<file path="config.mk">
export PLATFORM = asap7
export DESIGN_NAME = regbank_wb_ctrl
export DESIGN_NICKNAME = d
export VERILOG_FILES = /design/src/rtl/regbank_wb_ctrl.sv
export SDC_FILE = /design/constraint.sdc
export NUM_CORES = 1
export LEC_CHECK = 0
export ABC_CLOCK_PERIOD_IN_PS = 171
export BUFFER_PORTS_ARGS = -buffer_cell BUFx2_ASAP7_75t_R
export CORE_MARGIN = 0.75
export CORE_UTILIZATION = 30
export CORNER = BC
export DETAILED_ROUTE_END_ITERATION = 10
export GPL_ROUTABILITY_DRIVEN = 0
export PLACE_DENSITY = 0.59
export SETUP_SLACK_MARGIN = 15.0
export SYNTH_ARGS = -nofsm -noshare
export SYNTH_HDL_FRONTEND = slang
export SYNTH_SLANG_ARGS = --single-unit
</file>
<file path="constraint.sdc">
# times in ps, capacitances in fF
create_clock -name CLK -period 171 [get_ports CLK]
set_input_delay 0 -clock CLK [delete_from_list [all_inputs] [get_ports CLK]]
set_output_delay 0 -clock CLK [all_outputs]
set_load 1 [all_outputs]
</file>
<file path="src/rtl/regbank_wb_ctrl.sv">
// Purpose: write-back arbiter and pending-write scoreboard for the 32x32 register bank.
// Latency: a vld&&rdy transfer in cycle N drives ENA_WRITE/WRITE_REG/WRITE_DATA in N+1; stall is combinational.
// Backpressure: the requester losing arbitration sees rdy=0 and holds its request; nothing is buffered here.
//
// Optional build macro RR_ARB_EN: contention is granted alternately instead of load-first.
// Ports:
//   CLK, aRSTn                      clock (rising edge) and async active-low reset
//   alu_vld/alu_rdy/alu_reg/alu_data ALU write-back request
//   ld_vld/ld_rdy/ld_reg/ld_data     load-unit write-back request
//   dec_set_vld/dec_set_reg          decode marks a destination register as pending
//   rs1, rs2 -> stall                decode read ports and RAW hazard flag
//   ENA_WRITE/WRITE_REG/WRITE_DATA   registered register-bank write port
//   pending                          scoreboard vector (debug)
module regbank_wb_ctrl #(
    parameter int SIZE = 32,
    parameter int NREG = 32,
    parameter int AW   = 5
) (
    input  logic            CLK,
    input  logic            aRSTn,
    input  logic            alu_vld,
    output logic            alu_rdy,
    input  logic [AW-1:0]   alu_reg,
    input  logic [SIZE-1:0] alu_data,
    input  logic            ld_vld,
    output logic            ld_rdy,
    input  logic [AW-1:0]   ld_reg,
    input  logic [SIZE-1:0] ld_data,
    input  logic            dec_set_vld,
    input  logic [AW-1:0]   dec_set_reg,
    input  logic [AW-1:0]   rs1,
    input  logic [AW-1:0]   rs2,
    output logic            stall,
    output logic            ENA_WRITE,
    output logic [AW-1:0]   WRITE_REG,
    output logic [SIZE-1:0] WRITE_DATA,
    output logic [NREG-1:0] pending
);

    logic            alu_gnt;
    logic            ld_gnt;
    logic            xfer_vld;
    logic [AW-1:0]   xfer_reg;
    logic [SIZE-1:0] xfer_data;

    logic            ena_q,   ena_d;
    logic [AW-1:0]   wreg_q,  wreg_d;
    logic [SIZE-1:0] wdata_q, wdata_d;
    logic [NREG-1:0] pend_q,  pend_d;

`ifdef RR_ARB_EN
    // ptr_q=1 means the load unit wins the next contended cycle; reset favours the ALU.
    logic ptr_q, ptr_d;

    always_comb begin
        ld_gnt  = 1'b0;
        alu_gnt = 1'b0;
        if (alu_vld && ld_vld) begin
            ld_gnt  = ptr_q;
            alu_gnt = ~ptr_q;
        end else begin
            ld_gnt  = ld_vld;
            alu_gnt = alu_vld;
        end
    end

    // Any grant hands priority to the other requester.
    always_comb begin
        ptr_d = ptr_q;
        if (alu_gnt) begin
            ptr_d = 1'b1;
        end else if (ld_gnt) begin
            ptr_d = 1'b0;
        end
    end

    always_ff @(posedge CLK or negedge aRSTn) begin
        if (!aRSTn) begin
            ptr_q <= 1'b0;
        end else begin
            ptr_q <= ptr_d;
        end
    end
`else
    // Load has fixed priority; the ALU may wait indefinitely under back-to-back loads.
    always_comb begin
        ld_gnt  = ld_vld;
        alu_gnt = alu_vld & ~ld_vld;
    end
`endif

    assign alu_rdy = alu_gnt;
    assign ld_rdy  = ld_gnt;

    assign xfer_vld  = alu_gnt | ld_gnt;
    assign xfer_reg  = ld_gnt ? ld_reg  : alu_reg;
    assign xfer_data = ld_gnt ? ld_data : alu_data;

    // Writes to r0 are accepted and dropped; the write port keeps its last reg/data.
    always_comb begin
        ena_d   = xfer_vld && (xfer_reg != '0);
        wreg_d  = ena_d ? xfer_reg  : wreg_q;
        wdata_d = ena_d ? xfer_data : wdata_q;
    end

    // Clear the register committing this cycle first so a same-edge set survives.
    always_comb begin
        pend_d = pend_q;
        if (ena_q) begin
            pend_d[wreg_q] = 1'b0;
        end
        if (dec_set_vld) begin
            pend_d[dec_set_reg] = 1'b1;
        end
        pend_d[0] = 1'b0;
    end

    always_ff @(posedge CLK or negedge aRSTn) begin
        if (!aRSTn) begin
            ena_q   <= 1'b0;
            wreg_q  <= '0;
            wdata_q <= '0;
            pend_q  <= '0;
        end else begin
            ena_q   <= ena_d;
            wreg_q  <= wreg_d;
            wdata_q <= wdata_d;
            pend_q  <= pend_d;
        end
    end

    // No bypass: a register whose write is on the port this cycle still stalls.
    assign stall = ((rs1 != '0) && pend_q[rs1]) || ((rs2 != '0) && pend_q[rs2]);

    assign ENA_WRITE  = ena_q;
    assign WRITE_REG  = wreg_q;
    assign WRITE_DATA = wdata_q;
    assign pending    = pend_q;

endmodule

</file>
After elaboration in Yosys (flattened, before gate mapping)
Index checks and enable logic that the tools add are counted.
{"block": "word_totals", "regBits": 69, "input_bits": 94, "word_cells": 37}
{"block": "op_classes", "order_cmp": 6, "mux": 12, "n_bitwise": 6, "reduce_logical": 9}
{"operator": "32-bit two-way mux", "n": 3}
{"operator": "32-bit AND", "n": 1}
{"operator": "32-bit inverter", "n": 1}
{"operator": "32-bit OR", "n": 1}
{"operator": "5-bit by 6-bit less-than comparator with 1-bit output (second input constant)", "n": 4}
{"operator": "5-bit nonzero test", "n": 3}
{"operator": "1-bit binary-select mux with 5-bit select", "n": 2}
{"operator": "1-bit demux with 5-bit select", "n": 2}
{"operator": "5-bit by 1-bit greater-or-equal comparator with 1-bit output (second input constant)", "n": 2}
{"operator": "1-bit logical AND", "n": 5}
{"operator": "5-bit two-way mux", "n": 1}
{"operator": "1-bit two-way mux", "n": 4}
{"operator": "1-bit AND", "n": 1}
{"operator": "1-bit logical OR", "n": 1}
{"operator": "1-bit inverter", "n": 1}
{"operator": "1-bit OR", "n": 1}

Longest topological paths before layout
{"block": "depth", "word_depth": 9, "depth_mapped": 7}

Worst setup path before layout
OpenSTA, ideal clock, no wires.
{"block": "synth_timing", "kind": "register to output", "start": "reg pend_q[15], in the netlist pending[15]", "end": "out stall", "t_arrival_ps": 146.5, "slack_ps": 24.5, "path_stages_with_launch": 6, "cell_sequence": "DFFASRHQNx1 -> NAND2x1 -> OA211x2 -> OA33x2 -> AO21x1 -> AO221x1"}
{"block": "synth_between", "elab_chain_cells": 4, "word_cells_on_any_way": 7, "classes_between": "4 x mux; 3 x reduce/logical"}
{"item": "from (decl)", "line_no": "49", "text": "logic [NREG-1:0] pend_q, pend_d;"}
{"item": "from (signal assigned)", "line_no": "128", "text": "pend_q <= pend_d;"}
{"item": "1-bit binary-select mux with 5-bit select", "line_no": "133", "text": "assign stall = ((rs1 != '0) && pend_q[rs1]) || ((rs2 != '0) && pend_q[rs2]);"}
{"item": "1-bit two-way mux (implied by the code)", "line_no": "133"}
{"item": "1-bit logical AND", "line_no": "133"}
{"item": "1-bit logical OR *", "line_no": "133"}
{"item": "to (decl)", "line_no": "33", "text": "output logic stall,"}
Every way passes the cells marked *; elsewhere a longest branch is shown, timed or not. The select of a mux whose other input is x is not followed.

Worst setup path in the final report
{"block": "layout_timing", "start": "reg pend_q[17], in the netlist pending[17]", "end": "out stall"}
Same word-level chain as after synthesis.

==> results.py <==
metrics = {
    "grt": {
        "grt.overflow.total": 0,
        "grtUsagem3": 0.1634,
        "gr-usage-m4": 0.04348,
        "first_global_vias": 6054,
        "grt_first_pass_wirelength_mm": 2.899,
        "busiest_layer": "M2",
        "grt_max_degree": 39,
        "grt_use_total": 0.08464,
        "use_m2": 0.1933,
    },
    "clock_tree": {
        "cts_tree": "done",
        "cts-htree-levels": 3,
        "clk_pin_slew_worst_paths_ps": 18,
        "cts_buffers": 9,
        "clk_latency_ps": 47,
        "root_buffer": "BUFx4",
        "cts_num_sinks": 69,
        "cts_buffer_depth": 2,
    },
    "setup_path": {
        "path_class": "reg -> out",
        "cp_slowest_cell": "DFFASRHQNx1",
        "path_max_fanout": 4,
        "crit_arrival_ps": 215,
        "critPathLaunchType": "flip-flop",
        "cp.required_ps": 171,
        "max_stage_delay_ps": 57,
        "critPathCaptureType": "output pin",
        "crit_path_cell_trace": "NAND2x1 -> OA211x2 -> OR3x1 -> AO221x1 -> AO221x1 -> BUFx3",
        "cpMostUsedCell": "AO221x1",
    },
    "pwr": {
        "p_comb_frac": 0.452,
        "p_int_mw": 1.550,
        "power.density_nw_per_um2": 24660,
        "swShare": 0.3644,
        "clockPowerShare": 0.174,
        "ir_worst_vdd_v": 0.005983,
        "leakage_nw": 48.07,
        "share_seq_of_total_power": 0.374,
        "power.switching_mw": 0.8890,
    },
    "layout": {
        "multi_input_area_um2": 30.60,
        "finish.net_count": 1047,
        "fin_area_um2": 98.93,
        "seq_area_um2": 26.16,
        "drive_gt1_frac": 0.5073,
        "nFillCells": 1145,
        "num_antenna_cells": 0,
        "area_delta_synth_final_pct": 52.13,
    },
    "timing": {
        "max_clock_freq_ghz": 4.658,
        "finalWorstSetupSlack_ps": -43.68,
        "min_period_ps": 214.7,
        "skew_ps": 2.913,
        "finalCritPeriodShare": 1.255,
        "setup_viol_count_final": 1,
        "max_slew.worst_pin.slew_ps": 91.53,
        "rsz0062_at_grt": "true",
        "slew_viol_final": 0,
        "slew_headroom": 0.7140,
        "whs_ps": 0.3893,
        "finalHoldViolCount": 0,
    },
    "routing": {
        "detail_route.wl_per_cell_um": 1.744,
        "drtPass1Iterations": 4,
        "drcViolationCount": 0,
        "drt_wl_total_mm": 1.859,
        "vias_per_cell": 6.062,
        "ant_nets": 0,
        "drt_first_iter_violations": 159,
        "num_vias": 6462,
    },
    "yosys": {
        "synthTopCellsByCount": "119 x INVx1, 69 x DFFASRHQNx1, 65 x NAND2x1",
        "ys_top_cells_by_area": "DFFASRHQNx1 40%, OA211x2 11%, NAND2x1 8.7%",
        "synth_fa_ha_area_frac": 0,
        "yosys.area_share.simple": 0.1635,
        "syn_area_per_cell_um2": 0.1239,
        "yosys.area_share.xor_xnor": 0,
        "synth_comb_area_leader": "compound AO/OA/AOI/OAI gates",
        "ys_seq_area_frac": 0.4022,
        "ys_ff_latch": 69,
        "yosys_warnings": 1,
        "synth_most_common_cell": "INVx1",
        "syn_inst": 525,
        "yosys.area.top_type_share": 0.4022,
        "synth-compound-area-share": 0.3067,
        "synth_async_sr_flop_share": 1.000,
        "ys.flop_type": "DFFASRHQNx1",
        "synth_top_area_cell": "DFFASRHQNx1",
        "synthDistinctLibCells": 28,
        "syn_area_um2": 65.03,
    },
    "place": {
        "place_area_um2": 82.84,
        "hpwl_mm": 1.358,
        "port_buffers": 165,
    },
    "die": {
        "die_height_um": 16.22,
        "core_um2": 214.2,
        "core.rowCount": 54,
        "ios": 167,
        "die_area_um2": 263.2,
        "dieWidth_um": 16.22,
        "initial_core_util": 0.3037,
    },
    "outcome": {
        "status": "finished with violations",
        "violations": "setup timing",
    },
    "run": {
        "drv_cap": 0,
    },
    "hold_path": {
        "min_path_type": "in -> reg",
    },
}
power groups by stage:
stage / clock (mW) / combinational (mW) / sequential, mW
after floorplan: 0 / 0.615 / 0.900
after global placement: 0 / 0.938 / 0.931
after detailed placement: 0 / 0.942 / 0.931
after CTS: 0.427 / 1.09 / 0.913
after global routing: 0.449 / 1.16 / 0.924
final: 0.425 / 1.10 / 0.913
metrics by stage:
stage	utilization	cells	TNS (ps)	power, mW	setup WS, ps
6_report	0.4619	1066	-43.68	2.439	-43.68
5_1_grt	0.4619	1066	-50.91	2.534	-50.91
4_1_cts	0.4562	1050	-43.20	2.431	-43.20
3_5_place_dp	0.3868	854	0	1.873	3.998
3_3_place_gp	0.3868	854	0	1.869	4.840
2_1_floorplan	-	593	0	1.515	24.45
routing by layer:
layer	vias up	routed length [um]
M3	432	868
M4	52	256
M5	0	31
M7	-	0
M6	0	0
M2	3462	704
M1	2516	-
worst max-delay path, delay by kind of cell (launching register included):
| kind | cells | cell delay (ps) |
|---|---|---|
| buffers and inverters | 1 | 13 |
| AND/OR/NAND/NOR | 2 | 29 |
| AO/OA/AOI/OAI | 3 | 68 |
| flip-flops | 1 | 57 |
registers in the layout (all words and copies together), names as in the netlist:
name / cells
WRITE_REG: 5
pending: 31
WRITE_DATA: 32
ENA_WRITE: 1
layout by cell type (no fill, tap or decap), drive strengths merged:
cell type  Yosys  final
OR4            3      3
TIEHI          1     69
OR3           14     14
TIELO          1      1
NOR2           3      3
OAI21         16     16
BUF           35    394
INV          123    129
AO222          1      1
DFFASRHQN     69     69
OA21           4      4
AND3          19     19
AOI221         2      2
NAND2         65     65
OA211         60     60
AO221          3      3
OA33           3      3
OAI22          4      4
AOI21         47     47
OR2            2      2
OR5            1      1
AND4           4      4
AND2           9      9
AO21          36     36
worst paths after layout:
path | from | endpoint | slack, ps | depth (start not counted)
worst min register to register | pending[1]$_DFF_PN0_ | pending[1]$_DFF_PN0_ | 40 | 1
worst min-delay path | alu_data[28] | WRITE_DATA[28]$_DFFE_PN0P_ | 0.4 | 6
worst max register to register | WRITE_REG[3]$_DFFE_PN0P_ | pending[30]$_DFF_PN0_ | 19 | 5
max in group asynchronous | aRSTn | pending[10]$_DFF_PN0_ | 148 | 5
min in group asynchronous | aRSTn | WRITE_REG[1]$_DFFE_PN0P_ | 3 | 5
worst max-delay path | pending[17]$_DFF_PN0_ | stall | -44 | 6
final cells by class:
| cell class | count | area share |
|---|---|---|
| Multi-Input combinational cell | 296 | 0.3094 |
| Inverter | 123 | 0.05542 |
| Tap cell | 108 | 0.03183 |
| Clock inverter | 5 | 0.004127 |
| Tie cell | 70 | 0.03095 |
| Sequential cell | 69 | 0.2644 |
| Timing Repair inverter | 1 | 0.0007369 |
| Timing Repair Buffer | 383 | 0.2908 |
| Clock buffer | 11 | 0.01238 |
cells by family (layout without fill, tap and decap cells):
group           after synthesis  after routing
compound gates              176            176
buf+inv                     158            523
simple gates                120            120
flops                        69             69
other cells                   2             70
what timing repair did:
action	4_1_cts	5_1_grt
endpoints found under the hold margin	138	12
hold buffers	176	13
setup buffers	4	2
endpoints found under the setup margin	2	41
gates resized for setup	2	4
gates cloned	0	1
pin swaps	2	0
(Power assumes the default switching activity.)
